<file path="config.mk">
export PLATFORM = asap7
export DESIGN_NAME = eq_share_arbiter
export DESIGN_NICKNAME = d
export VERILOG_FILES = /design/src/rtl/eq_share_arbiter.sv
export SDC_FILE = /design/constraint.sdc
export NUM_CORES = 1
export LEC_CHECK = 0
export ABC_AREA = 1
export BUFFER_PORTS_ARGS = -buffer_cell BUFx2_ASAP7_75t_R
export CAP_MARGIN = 20
export CORE_MARGIN = 1.2
export CORE_UTILIZATION = 50
export CORNER = TC
export DETAILED_ROUTE_END_ITERATION = 7
export PLACE_DENSITY = 0.77
export SYNTH_ARGS = -nofsm -noshare
export SYNTH_HDL_FRONTEND = slang
export SYNTH_SLANG_ARGS = --single-unit
export TNS_END_PERCENT = 1
</file>
<file path="constraint.sdc">
# times in ps, capacitances in fF
create_clock -name clock -period 590 [get_ports clock]
set_input_delay 59 -clock clock [delete_from_list [all_inputs] [get_ports clock]]
set_output_delay 59 -clock clock [all_outputs]
set_load 3 [all_outputs]
</file>
<file path="src/rtl/eq_share_arbiter.sv">
`default_nettype none
// ============================================================================
//  Module   : eq_share_arbiter
//  Purpose  : Time-shares a single registered equality comparator between
//             NREQ requesters. A round-robin arbiter picks one requester,
//             latches its operand pair, compares a == b in a dedicated cycle
//             and returns the result tagged with the requester id.
//  Revision : 1.0  initial release
// ----------------------------------------------------------------------------
//  Ports
//    clock      in   1           rising-edge clock
//    reset      in   1           asynchronous, active-low reset
//    req_valid  in   NREQ        requester i has an operand pair
//    req_ready  out  NREQ        one-hot grant (IDLE only, combinational)
//    req_a      in   NREQ*WIDTH  operand a, requester i at [i*WIDTH +: WIDTH]
//    req_b      in   NREQ*WIDTH  operand b, same packing as req_a
//    rsp_valid  out  1           result available
//    rsp_ready  in   1           consumer accepts result
//    rsp_id     out  IDW         requester owning the result
//    rsp_eq     out  1           1 when a == b
//    busy       out  1           FSM not in IDLE
//    match_cnt  out  CNTW        saturating count of retired matches
// ============================================================================
module eq_share_arbiter #(
    parameter int WIDTH = 8,
    parameter int NREQ  = 4,
    parameter int IDW   = 2,
    parameter int CNTW  = 16
) (
    input  logic                    clock,
    input  logic                    reset,
    input  logic [NREQ-1:0]         req_valid,
    output logic [NREQ-1:0]         req_ready,
    input  logic [NREQ*WIDTH-1:0]   req_a,
    input  logic [NREQ*WIDTH-1:0]   req_b,
    output logic                    rsp_valid,
    input  logic                    rsp_ready,
    output logic [IDW-1:0]          rsp_id,
    output logic                    rsp_eq,
    output logic                    busy,
    output logic [CNTW-1:0]         match_cnt
);

    // ------------------------------------------------------------------------
    // Elaboration-time parameter checks
    // ------------------------------------------------------------------------
    if (IDW != $clog2(NREQ)) begin : g_bad_idw
        $error("eq_share_arbiter: IDW must equal clog2(NREQ)");
    end
    if ((NREQ < 2) || (NREQ > 8)) begin : g_bad_nreq
        $error("eq_share_arbiter: NREQ must be in 2..8");
    end
    if (WIDTH < 1) begin : g_bad_width
        $error("eq_share_arbiter: WIDTH must be >= 1");
    end

    localparam logic [1:0] S_IDLE = 2'd0;
    localparam logic [1:0] S_CMP  = 2'd1;
    localparam logic [1:0] S_RESP = 2'd2;

    localparam logic [IDW-1:0] c_last_id = IDW'(NREQ - 1);

    logic [1:0]       r_state;
    logic [IDW-1:0]   r_ptr;
    logic [IDW-1:0]   r_id;
    logic [WIDTH-1:0] r_a;
    logic [WIDTH-1:0] r_b;
    logic             r_eq;
    logic             r_rsp_valid;
    logic             r_busy;
    logic [CNTW-1:0]  r_cnt;

    logic             w_found;
    logic [IDW-1:0]   w_grant;
    logic [IDW-1:0]   w_cand;
    int               w_idx;

    // ------------------------------------------------------------------------
    // Round-robin pick: scan offsets from the highest down so the candidate
    // closest to r_ptr (offset 0) is the last one written and therefore wins.
    // ------------------------------------------------------------------------
    always_comb begin
        w_found = 1'b0;
        w_grant = '0;
        w_cand  = '0;
        w_idx   = 0;
        for (int k = NREQ - 1; k >= 0; k--) begin
            w_idx = int'(r_ptr) + k;
            if (w_idx >= NREQ) begin
                w_idx = w_idx - NREQ;
            end
            w_cand = IDW'(w_idx);
            if (req_valid[w_cand]) begin
                w_found = 1'b1;
                w_grant = w_cand;
            end
        end
    end

    // Grant is offered only in IDLE; gating with reset keeps req_ready low
    // for the whole time reset is held, independent of the clock.
    always_comb begin
        req_ready = '0;
        if (reset && (r_state == S_IDLE) && w_found) begin
            req_ready[w_grant] = 1'b1;
        end
    end

    // ------------------------------------------------------------------------
    // Control FSM with registered outputs
    // ------------------------------------------------------------------------
    always_ff @(posedge clock or negedge reset) begin
        if (!reset) begin
            r_state     <= S_IDLE;
            r_ptr       <= '0;
            r_id        <= '0;
            r_a         <= '0;
            r_b         <= '0;
            r_eq        <= 1'b0;
            r_rsp_valid <= 1'b0;
            r_busy      <= 1'b0;
            r_cnt       <= '0;
        end else begin
            case (r_state)
                S_IDLE: begin
                    if (w_found) begin
                        r_a     <= req_a[w_grant*WIDTH +: WIDTH];
                        r_b     <= req_b[w_grant*WIDTH +: WIDTH];
                        r_id    <= w_grant;
                        r_busy  <= 1'b1;
                        r_state <= S_CMP;
                    end
                end
                S_CMP: begin
                    r_eq        <= (r_a == r_b);
                    r_rsp_valid <= 1'b1;
                    r_state     <= S_RESP;
                end
                S_RESP: begin
                    // The pointer moves only on retirement, so a stalled
                    // consumer never lets the arbiter skip past anyone.
                    if (rsp_ready) begin
                        r_ptr       <= (r_id == c_last_id) ? '0 : r_id + 1'b1;
                        if (r_eq && (r_cnt != '1)) begin
                            r_cnt <= r_cnt + 1'b1;
                        end
                        r_rsp_valid <= 1'b0;
                        r_busy      <= 1'b0;
                        r_state     <= S_IDLE;
                    end
                end
                default: begin
                    r_rsp_valid <= 1'b0;
                    r_busy      <= 1'b0;
                    r_state     <= S_IDLE;
                end
            endcase
        end
    end

    assign rsp_valid = r_rsp_valid;
    assign rsp_id    = r_id;
    assign rsp_eq    = r_eq;
    assign busy      = r_busy;
    assign match_cnt = r_cnt;

endmodule
`default_nettype wire
</file>
After elaboration in Yosys (flattened, before gate mapping)
Cells that the tools add are included.
- multipliers: 0
- $add $sub $neg: 9
- muxes and demuxes: 31
- $lt $le $gt $ge: 10
- reduce and logical (&&, ||, !) cells: 11
- equality and inequality tests: 7
- shift-type cells: 2
- bitwise operators: 2
- div/mod/pow operators: 0
- operator list (operator ; number):
    variable part select 32 x 6 -> 8 bit ; 2
    two-way mux 2 bit ; 11
    adder 16 x 1 -> 16 bit, second input constant ; 1
    != test 16 bit, second input constant ; 1
    < comparator 2 x 3 -> 1 bit, second input constant ; 5
    two-way mux 1 bit ; 11
    >= comparator 3 bit, second input constant ; 3
    binary-select mux 1 bit (select 2 bit) ; 4
    == test 8 bit ; 1
    AND reduction 2 bit ; 4
    subtractor 2 x 1 -> 2 bit, second input constant ; 4
    adder 2 x 2 -> 3 bit, second input constant ; 2
    case mux 1 bit (3 select lines) ; 2
    case mux 2 bit (3 select lines) ; 1
    AND reduction 3 bit ; 2
    == test 2 bit, second input constant ; 2
    logical AND 1 bit ; 4
    two-way mux 4 bit ; 1
    != test 2 bit, second input constant ; 2
    adder 2 x 1 -> 3 bit, second input constant ; 1
    >= comparator 2 x 3 -> 1 bit, second input constant ; 1
    adder 2 x 1 -> 2 bit, second input constant ; 1
    demux 1 bit (select 2 bit) ; 1
    == test 2 x 1 -> 1 bit, second input constant ; 1
    3 further kinds ; 4
- bits in latches: 0
- memories: 0
- register bits: 41
- RAM bits: 0
- output and inout bits: 25
- word-level logic and storage cells: 81
- bits in read-only memories: 0

Depth between registers and ports, before layout
Gate-level depths: netlist (run 1).
- depth after elaboration: 14
- mapped depth: 12
- mapped depth without buffers: 11

Worst setup path before layout (run 1)
No wires, ideal clock.
- path type: register -> output
- from: register r_ptr[0]
- to: output req_ready[0]
- required time: 531.0 ps
- slack: 177.2 ps
- data arrival time: 353.8 ps
- stages on the path, launching flop included: 11
- cells stage by stage: DFFASRHQNx1 -> BUFx12f -> NAND2x2 -> AOI21x1 -> NOR2x2 -> OAI21x1 -> NAND2x1 -> AND3x1 -> BUFx3 -> BUFx6f -> AND3x1
- longest elaborated chain between the ends: 14
- elaborated cells on any way between the ends: 38
- ends and longest elaborated chain (item ; RTL line ; text):
    start: declaration ; 64 ; logic [IDW-1:0] r_ptr;
    start signal: assignment ; 143 ; r_ptr <= (r_id == c_last_id) ? '0 : r_id + 1'b1;
    adder 2 x 2 -> 3 bit ; 88 ; w_idx = int'(r_ptr) + k;
    >= comparator 3 bit or subtractor 2 x 1 -> 2 bit (tied branches) ; 89, 90 ;
    two-way mux 2 bit ; 89 ; if (w_idx >= NREQ) begin
    binary-select mux 1 bit (select 2 bit) ; 93 ; if (req_valid[w_cand]) begin
    two-way mux 1 bit (not written as such) ; 93 ;
    two-way mux 2 bit (4 in series) ; 93 ;
    < comparator 2 x 3 -> 1 bit (not written as such) or >= comparator 2 x 1 -> 1 bit (tied branches) ; 105 ; req_ready[w_grant] = 1'b1;
    logical AND 1 bit (not written as such) ; 105 ;
    two-way mux 1 bit (not written as such) ; 105 ;
    demux 1 bit (select 2 bit) ; 105 ;
    two-way mux 4 bit * ; 104 ; if (reset && (r_state == S_IDLE) && w_found) begin
    end: declaration ; 33 ; output logic [NREQ-1:0] req_ready,
Mark *: on every way between the ends. The rest lies on a longest branch, timed or not. The select of a mux whose other input is x is not followed.

Worst setup path in the final report (run 1)
- from: register r_ptr[0]
- to: output req_ready[3]
The elaborated chain is that of the path after synthesis.

==> results of run 1 <==
## worst max-delay path: stages, from the launching register on
cell and delay (ps):
DFFASRHQNx1 94, BUFx3 45, AND2x2 29, NOR2x1 18
NAND2x1 17, AND2x2 28, INVx1 15, NOR2x2 51
NOR2x1 33, INVx1 21, AND4x1 31, BUFx2 25
## power groups by stage
stage | registers [W] | clock network, W | logic, W
finish | 0.000138 | 0.0000505 | 0.000525
global route | 0.000140 | 0.0000527 | 0.000554
CTS | 0.000138 | 0.0000508 | 0.000528
detailed placement | 0.000141 | 0 | 0.000527
global placement | 0.000140 | 0 | 0.000521
floorplan | 0.000135 | 0 | 0.000494
## synth_stat cells
master / instances / share of area (%)
AND2x2: 30 / 5.4
AND3x1: 8 / 1.4
AND4x1: 4 / 0.84
AO21x1: 6 / 1.1
AOI21x1: 59 / 14
AOI22x1: 2 / 0.60
BUFx12f: 2 / 1.1
BUFx2: 7 / 1.1
BUFx3: 3 / 0.54
BUFx6f: 1 / 0.30
DFFASRHQNx1: 41 / 32
INVx1: 59 / 5.3
INVx2: 2 / 0.24
NAND2x1: 34 / 6.1
NAND2x2: 4 / 1.2
NAND3x1: 16 / 5.3
NOR2x1: 24 / 4.3
NOR2x2: 15 / 4.5
OA211x2: 1 / 0.24
OAI21x1: 23 / 5.5
OAI22x1: 1 / 0.30
OR2x2: 1 / 0.18
OR3x1: 3 / 0.54
OR4x1: 5 / 1.1
TIEHIx1: 1 / 0.090
XNOR2x2: 1 / 0.33
XOR2x2: 18 / 6.0
## how the worst min path moves through the flow
stage	startpoint	endpoint	slack (ps)	cells after the start
after floorplan	reset	busy$_DFFE_PN0P_	38	0
after global placement	match_cnt[11]$_DFFE_PN0P_	match_cnt[11]$_DFFE_PN0P_	58	1
after detailed placement	rsp_eq$_DFFE_PN0P_	rsp_eq$_DFFE_PN0P_	58	1
after CTS	req_b[2]	r_b[2]$_DFFE_PN0P_	20	3
after global routing	req_b[2]	r_b[2]$_DFFE_PN0P_	17	3
final	req_b[2]	r_b[2]$_DFFE_PN0P_	20	3
## sequential cells by signal (all words and copies together) (netlist names)
signal,flops
busy,1
match_cnt,16
r_a,8
r_b,8
r_ptr,2
r_state,2
rsp_eq,1
rsp_id,2
rsp_valid,1
## final cells by class
class,count,area share (%)
Multi-Input combinational cell,255,48.6
Sequential cell,41,26.3
Timing Repair Buffer,101,12.6
Tap cell,70,3.46
Inverter,61,4.57
Tie cell,41,3.04
Clock buffer,8,1.43
## logic make-up after synthesis
kind of cell / Yosys count / synth area share, %
simple gates: 144 / 31.0
compound gates: 92 / 22.0
buf+inv: 74 / 8.55
flops: 41 / 32.1
xor+xnor: 19 / 6.29
other cells: 1 / 0.0903
## per-stage QoR
step / power [W] / cells / area (um^2)
floorplan: 0.000628 / 411 / 50.2
global placement: 0.000661 / 569 / 58.2
detailed placement: 0.000669 / 569 / 58.2
CTS: 0.000717 / 577 / 59.1
global route: 0.000747 / 577 / 59.1
finish: 0.000713 / 577 / 59.1
## layer usage
metal  wire, um  vias up
M1            -     1407
M2          330     1795
M3          444      200
M4          107       40
M5           36        0
M6            0        0
M7            0        -
==> out/summary.txt, run 1 <==
first-pass GRT wire length = 1540 um
die area = 150 um^2
crit-path max FO = 18
Critical Path End Type = primary output
site row count = 35
Final Hold Viols = 0
Sw Share = 52.8%
share of layout cells above drive strength 1 = 35.7%
max_cap viols = 0
die height = 12.2 um
Worst slew margin = 40.6%
P per Cell Area = 12100 nW/um^2
die width = 12.2 um
commonest non-fill, non-tap cell in the layout = BUFx2
Netlist cell types = 27
starting density of the core = 52.4%
gr usage total = 7.68%
nets@finish = 577
Total Routed Length = 918 um
P_int = 0.000337 W
Final Setup Violations = 0
R2R Setup Slk = 145 ps
Hold WC Path Type = in -> reg
unrepaired setup endpoints after global routing = false
Critical R2R Launch = r_ptr[0]$_DFFE_PN0P_
Setup Skew = 5.75 ps
synth warn = 1
FF+latch count, synth = 41
multi-input logic area = 28.7 um^2
routability cong. = 0.550
dpl ws = 135 ps
Cell Area, Synth = 48.4 um^2
CTS Buffer Depth = 2
n_diodes = 0
Antenna Nets Post-Route = 0
Area Growth Syn to Fin = 22.0%
Critical Path Source Type = register
fin util = 63.9%
Reg2Reg Depth = 12
Via Count = 3442
post-CTS sizing = 0
CORE AREA = 92.4 um^2
total gr overflow = 0
Max Freq = 1910 MHz
syn_area_per_cell = 0.131 um^2
Setup Fix Bufs, Post-CTS = 0
M3 Use GR = 15.4%
drt drc = 0
largest net degree at the start of global routing = 46
M4 Use GR = 3.83%
clock latency on the worst-skew pair = 54 ps
crit path DAT = 464 ps
Starting DRT DRC Count = 72
final worst-path cycle share = 88.7%
First-pass DRT Iterations = 3
min cycle time layout = 523 ps
Fin Setup TNS = 0 ps
clock sink total = 41
CTS Buf Count = 5
fin. max-slew vios = 0
Worst R2R End = r_b[4]$_DFFE_PN0P_
commonest non-fill, non-tap cells in the layout = BUFx2 (101), INVx1 (59), AOI21x1 (59)
clock share of power = 7.1%
Max IR drop VDD = 4.46 mV
port bufs = 95
Sequential cell area = 15.5 um^2
CTS H-tree lvls = 2
Leak = 41.7 nW
fill count = 524
Mapped Cells = 371
hold-fix buffers at CTS = 0
Critical Path RT = 531 ps
Reg clk slew, reported paths = 38 ps
Seq/Total Area, Yosys = 32.1%
setup ws final = 66.9 ps
CTS tree = done
wire length per cell = 1.59 um
busiest grt layer = M2
worst slew pin tran = 190 ps
CP endpoint = req_ready[3]
count of boundary I/O pins = 96
register share of total power = 19.3%
vias per cell = 5.97
hold slack final = 20.0 ps
Net Sw Power = 0.000376 W
vias in the first global route = 3433
clk root buf = BUFx2
status = finished clean
M2 usage = 16.1%
CP Class = reg -> out
post-detail-place hpwl = 795 um
worst setup path startpoint = r_ptr[0]$_DFFE_PN0P_
Gate power share = 73.6%
(Power assumes the default switching activity.)
==> run 2, diff against run 1 <==
ABC_AREA = not set   (was 1)
PLACE_DENSITY = 0.78   (was 0.77)
clock period = 540 ps   (was 590 ps; I/O delays follow)
==> run 2 against run 1 <==
  * Power shrank 34%
  * Clock skew shrank 0.53 ps
  * Die area shrank 9.5%
  * Via count shrank 2.9%
  * Largest cell class unchanged
  * Largest power group unchanged
==> out/summary.txt, run 2 <==
share of the synthesized area in the top cell type = 36.4% (+4.3 points)
CTS H-tree lvls = 2 (unchanged)
Critical Path RT = 486 ps (-45 ps)
crit path DAT = 326 ps (-138 ps)
Reg clk slew, reported paths = 39 ps (about the same)
Via Count = 3341 (-2.9%)
Finished Layout Cells = 483 (-16%)
wire length per cell = 1.92 um (+21%)
Max IR drop VDD = 2.33 mV (-48%)
first-pass GRT wire length = 1490 um (-3.7%)
Antenna Nets Post-Route = 0 (unchanged)
Max Freq = 2630 MHz
port bufs = 95 (unchanged)
largest net degree at the start of global routing = 46 (unchanged)
die area = 136 um^2 (-9.5%)
P per Cell Area = 9000 nW/um^2 (-25%)
Critical Path End Type = primary output
CTS tree = done
syn_area_per_cell = 0.145 um^2 (+11%)
worst slew pin tran = 198 ps (+8.32 ps)
routability cong. = 0.525 (-4.6%)
Netlist cell types = 32 (+19%)
Hold WC Path Type = in -> reg
unrepaired setup endpoints after global routing = false
die height = 11.6 um (-4.9%)
min cycle time layout = 380 ps
vias per cell = 6.92 (+16%)
Final Setup Violations = 0 (unchanged)
busiest grt layer = M2
Leak = 33.8 nW (-19%)
Setup Skew = 5.22 ps (-0.529 ps)
crit path cell chain = AND2x2 -> NOR2x1 -> OA211x2 -> AND3x1 -> BUFx2
hold slack final = 14.7 ps (-5.37 ps)
critical path's slowest cell = DFFASRHQNx1
final worst-path cycle share = 70.4%
Synth area leaders = DFFASRHQNx1 (36%), OA21x2 (8.6%), OA31x2 (8.2%)
crit-path max FO = 17 (-1)
CTS Buf Count = 5 (unchanged)
status = finished clean
hold-fix buffers at CTS = 0 (unchanged)
Setup Fix Bufs, Post-CTS = 0 (unchanged)
post-CTS sizing = 0 (unchanged)
total gr overflow = 0 (unchanged)
M4 Use GR = 3.88% (+0.052 points)
share of layout cells above drive strength 1 = 50.1% (+14 points)
post-detail-place hpwl = 731 um (-8.0%)
CP max stage delay = 106 ps (+13 ps)
clk root buf = BUFx2
fill count = 461 (-12%)
count leader, synth = DFFASRHQNx1
number of flip-flops in the largest register = 16 (unchanged)
gr usage total = 8.35% (+0.66 points)
site row count = 33 (-5.7%)
M2 usage = 18.7% (+2.6 points)
fin util = 64.2% (+0.30 points)
Cells after DPL = 475 (-17%)
Post-synth ARST share = 100% (unchanged)
max_cap viols = 0 (unchanged)
clock sink total = 41 (unchanged)
CTS Buffer Depth = 2 (unchanged)
Area Growth Syn to Fin = 23.0%
Post-synth top cells = DFFASRHQNx1 (41), OA21x2 (36), INVx1 (31)
nets@finish = 487 (-16%)
die width = 11.6 um (-4.9%)
commonest non-fill, non-tap cell in the layout = BUFx2
Critical Path Source Type = register
count of boundary I/O pins = 96 (unchanged)
First-pass DRT Iterations = 4 (+1)
Mapped Cells = 294 (-21%)
starting density of the core = 52.2% (-0.18 points)
ys flop type = DFFASRHQNx1
Total Routed Length = 927 um (+0.98%)
synth warn = 1 (unchanged)
CORE AREA = 81.8 um^2 (-11%)
clock latency on the worst-skew pair = 55 ps (about the same)
Starting DRT DRC Count = 101 (+40%)
Fin Setup TNS = 0 ps (unchanged)
drt drc = 0 (unchanged)
Worst slew margin = 38.0% (-2.6 points)
M3 Use GR = 15.7% (+0.25 points)
FF+latch count, synth = 41 (unchanged)
Cell Area, Synth = 42.7 um^2 (-12%)
Seq/Total Area, Yosys = 36.4% (+4.3 points)
vias in the first global route = 3166 (-7.8%)
Final Hold Viols = 0 (unchanged)
area leader, netlist = DFFASRHQNx1
commonest non-fill, non-tap cells in the layout = BUFx2 (101), DFFASRHQNx1 (41), TIEHIx1 (41)
CP Class = reg -> out
n_diodes = 0 (unchanged)
fin. max-slew vios = 0 (unchanged)
==> run 2: cell types whose count changed after synthesis, sizes merged, moves of 17 or more <==
cell,delta
AND2,-24
OA21,+36
XNOR2,+17
XOR2,-17
NOR2,-31
INV,-29
OA211,+21
OAI21,-17
AOI21,-58
NAND2,-19
==> run 2: per-stage QoR <==
| step | setup WS, ps | power (W) | area [um^2] |
|---|---|---|---|
| after global placement | 200 | 0.000425 | 51.9 |
| after CTS | 160 | 0.000474 | 52.5 |
| after detailed placement | 195 | 0.000429 | 51.9 |
| final | 160 | 0.000473 | 52.5 |
| after floorplan | 231 | 0.000394 | 44.5 |
| after global routing | 149 | 0.000491 | 52.5 |
==> run 2: report_power, final <==
part	internal, W	switching [W]	leakage, nW	total, W
clock network	0.0000182	0.0000295	0.725	0.0000477
logic	0.000144	0.000119	25.6	0.000263
registers	0.000129	0.0000337	7.46	0.000163
total	0.000291	0.000182	33.8	0.000473
==> run 2: cell type report <==
type	count	area, um^2	area share, %
Multi-Input combinational cell	199	24.2	46.0
Sequential cell	41	15.5	29.6
Timing Repair Buffer	96	7.01	13.3
Tap cell	66	1.92	3.66
Tie cell	41	1.79	3.41
Inverter	32	1.41	2.69
Clock buffer	7	0.612	1.17
Clock inverter	1	0.0729	0.139
==> run 2: cells by family (layout without fill, tap and decap cells) <==
group | Yosys count | in the layout | synth area share, %
buf+inv | 53 | 136 | 6.96
other cells | 1 | 41 | 0.102
xor+xnor | 19 | 19 | 7.23
simple gates | 66 | 66 | 14.8
flops | 41 | 41 | 36.4
compound gates | 114 | 114 | 34.5
==> run 2: layer usage <==
metal / share of wire, % / wire, um
M7: 0 / 0
M5: 3.9 / 36
M2: 35 / 326
M4: 15 / 135
M6: 0 / 0
M3: 46 / 429
==> run 2: final timing paths <==
kind / startpoint / end / slack (ps) / cells after the start
worst min-delay path: rsp_ready / r_state[1]$_DFFE_PN0P_ / 15 / 3
min in group asynchronous: reset / match_cnt[12]$_DFFE_PN0P_ / 29 / 1
worst min register to register: match_cnt[15]$_DFFE_PN0P_ / match_cnt[15]$_DFFE_PN0P_ / 67 / 1
worst max register to register: r_ptr[1]$_DFFE_PN0P_ / r_a[4]$_DFFE_PN0P_ / 188 / 5
max in group asynchronous: reset / r_ptr[1]$_DFFE_PN0P_ / 467 / 1
worst max-delay path: r_ptr[1]$_DFFE_PN0P_ / req_ready[3] / 160 / 5
==> run 2: worst max-delay path: cells and delay by family, from the launching register on <==
kind / cells / cell delay, ps
compound gates: 1 / 50
flops: 1 / 106
simple gates: 3 / 86
buf+inv: 1 / 25
==> run 3, diff against run 2 <==
ABC_AREA = 1   (was not set)
PLACE_DENSITY = 0.79   (was 0.78)
clock period = 322 ps   (was 540 ps; I/O delays follow)
==> run 3 against run 2 <==
  * The flow now finishes with violations (negative setup slack)
  * Cell area increased by 24%
  * Final cell count increased by 31%
  * Via count increased by 11%
  * Power increased to 3.2 times the previous value
  * Utilization increased by 6.1 points
  * Clock skew increased by 0.71 ps
  * Global-route usage about the same
  * Sequential power increased by 52%
  * Die area increased by 10%
  * Worst hold slack got worse by 12 ps
  * Critical path type unchanged
  * Largest power group unchanged
==> out/summary.txt, run 3 (synthesis results as in run 1) <==
CP dominant cell by count = NOR2x1
n_diodes = 0 (unchanged)
number of flip-flops in the largest register = 16 (unchanged)
gr usage total = 8.37% (+0.025 points)
Leak = 50.3 nW (+49%)
critical path's slowest cell = DFFASRHQNx1
post-detail-place hpwl = 832 um (+14%)
Critical Path RT = 290 ps (-196 ps)
unrepaired setup endpoints after global routing = true
die width = 12.2 um (+5.1%)
dpl ws = -21.2 ps (-216 ps)
first-pass GRT wire length = 1670 um (+12%)
largest delay contributor family on the critical path = simple AND/OR/NAND/NOR gates
routability cong. = 0.565 (+7.6%)
vias per cell = 5.84 (-16%)
wire length per cell = 1.56 um (-18%)
failing checks = negative setup slack
Area Growth Syn to Fin = 34.3%
crit path cell chain = BUFx6f -> XOR2x2 -> NOR2x1 -> NOR2x1 -> AOI21x1 -> NOR2x2 -> NOR2x1 -> INVx2 -> AND4x1 -> BUFx3
crit-path max FO = 5 (-12)
Final Cell Area = 65.0 um^2 (+24%)
CP Class = reg -> out
crit path DAT = 364 ps (+39 ps)
Max IR drop VDD = 9.43 mV (+300%)
setup ws final = -74.6 ps (-235 ps)
die height = 12.2 um (+5.1%)
Starting DRT DRC Count = 58 (-43%)
Hold WC Path Type = in -> reg
Worst slew margin = 62.3% (+24 points)
Critical Path End Type = primary output
Critical Path Source Type = register
CP bufs+invs = 3 (+2)
clock latency on the worst-skew pair = 57 ps (+2 ps)
Via Count = 3694 (+11%)
Final Hold Viols = 0 (unchanged)
CTS Buf Count = 5 (unchanged)
CTS Buffer Depth = 2 (unchanged)
Cells after DPL = 598 (+26%)
starting density of the core = 52.4% (+0.18 points)
P per Cell Area = 22900 nW/um^2 (+160%)
total gr overflow = 0 (unchanged)
clk root buf = BUFx2
worst slew pin tran = 121 ps (-77.6 ps)
max_cap viols = 0 (unchanged)
hold slack final = 2.97 ps (-11.7 ps)
placement-stage cell area = 61.8 um^2 (+19%)
largest net degree at the start of global routing = 42 (-8.7%)
CORE AREA = 92.4 um^2 (+13%)
drt drc = 0 (unchanged)
Setup Skew = 5.93 ps (+0.711 ps)
Max Freq = 2520 MHz
Finished Layout Cells = 632 (+31%)
Total Routed Length = 989 um (+6.7%)
fin. max-slew vios = 0 (unchanged)
share of layout cells above drive strength 1 = 43.8% (-6.3 points)
clock sink total = 41 (unchanged)
count of boundary I/O pins = 96 (unchanged)
Antenna Nets Post-Route = 0 (unchanged)
status = finished with violations
Final Setup Violations = 21 (+21)
commonest non-fill, non-tap cell in the layout = BUFx2
fill count = 519 (+13%)
min cycle time layout = 397 ps
CTS tree = done
nets@finish = 632 (+30%)
Reg clk slew, reported paths = 42 ps (+4 ps)
die area = 150 um^2 (+10%)
First-pass DRT Iterations = 3 (-1)
commonest non-fill, non-tap cells in the layout = BUFx2 (112), AOI21x1 (59), INVx1 (55)
CP max stage delay = 83 ps (-23 ps)
CTS H-tree lvls = 2 (unchanged)
final worst-path cycle share = 123%
vias in the first global route = 3686 (+16%)
port bufs = 95 (unchanged)
site row count = 35 (+6.1%)
run 3: final cells by class:
| cell class | count | area (um^2) | share of cell area, % |
|---|---|---|---|
| multi-input cells | 255 | 29.2 | 44.9 |
| flip-flops and latches | 41 | 15.5 | 23.9 |
| repair buffers | 156 | 13.0 | 20.0 |
| inverters | 61 | 2.77 | 4.26 |
| well taps | 70 | 2.04 | 3.14 |
| tie cells | 41 | 1.79 | 2.76 |
| clock buffers | 5 | 0.365 | 0.561 |
| clock inverters | 3 | 0.262 | 0.404 |
run 3: stage by stage:
| stage | total power (W) | setup TNS [ps] | util [%] |
|---|---|---|---|
| final | 0.00149 | -833 | 70.4 |
| after global routing | 0.00156 | -1077 | 70.4 |
| after CTS | 0.00148 | -817 | 70.1 |
| after detailed placement | 0.00135 | -386 | 66.9 |
| after global placement | 0.00134 | -260 | 66.9 |
| after floorplan | 0.00118 | -819 | - |
run 3: worst paths after layout:
path	cells past startpoint	endpoint	slack (ps)	start
hold / removal	5	r_b[2]$_DFFE_PN0P_	3	req_b[10]
hold reg to reg	1	busy$_DFFE_PN0P_	55	busy$_DFFE_PN0P_
min in group asynchronous	2	match_cnt[15]$_DFFE_PN0P_	13	reset
max in group asynchronous	2	match_cnt[0]$_DFFE_PN0P_	274	reset
setup / recovery	10	req_ready[3]	-75	r_ptr[0]$_DFFE_PN0P_
setup reg to reg	14	r_a[5]$_DFFE_PN0P_	-40	r_ptr[0]$_DFFE_PN0P_
run 3: repair_timing:
item                                    CTS  global route
pin swaps                                13             8
endpoints found under the hold margin    16             0
hold buffers                             16             0
endpoints found under the setup margin   21            21
resized for setup                        13             3
setup buffers                             8             1
gates cloned                              1             0
run 3: tightest hold or removal path, cell delays in order:
cell and delay [ps]:
BUFx2 15, INVx1 7, NOR2x1 10, AOI21x1 10, AOI21x1 9
run 3: metal layers:
layer / routed length, um / track usage [%] / vias to the layer above / part of all wire, %
M5: 34 / 2.17 / 0 / 3.4
M6: 0 / 0 / 0 / 0
M2: 365 / 18.2 / 1951 / 37
M4: 118 / 4.26 / 34 / 12
M1: - / - / 1517 / -
M7: 0 / 0 / - / 0
M3: 470 / 16.3 / 192 / 48
run 3: power by group:
part / switching (W) / total (W) / internal, W
combinational: 0.000650 / 0.00117 / 0.000519
clock: 0.0000541 / 0.0000749 / 0.0000207
sequential: 0.0000379 / 0.000248 / 0.000210
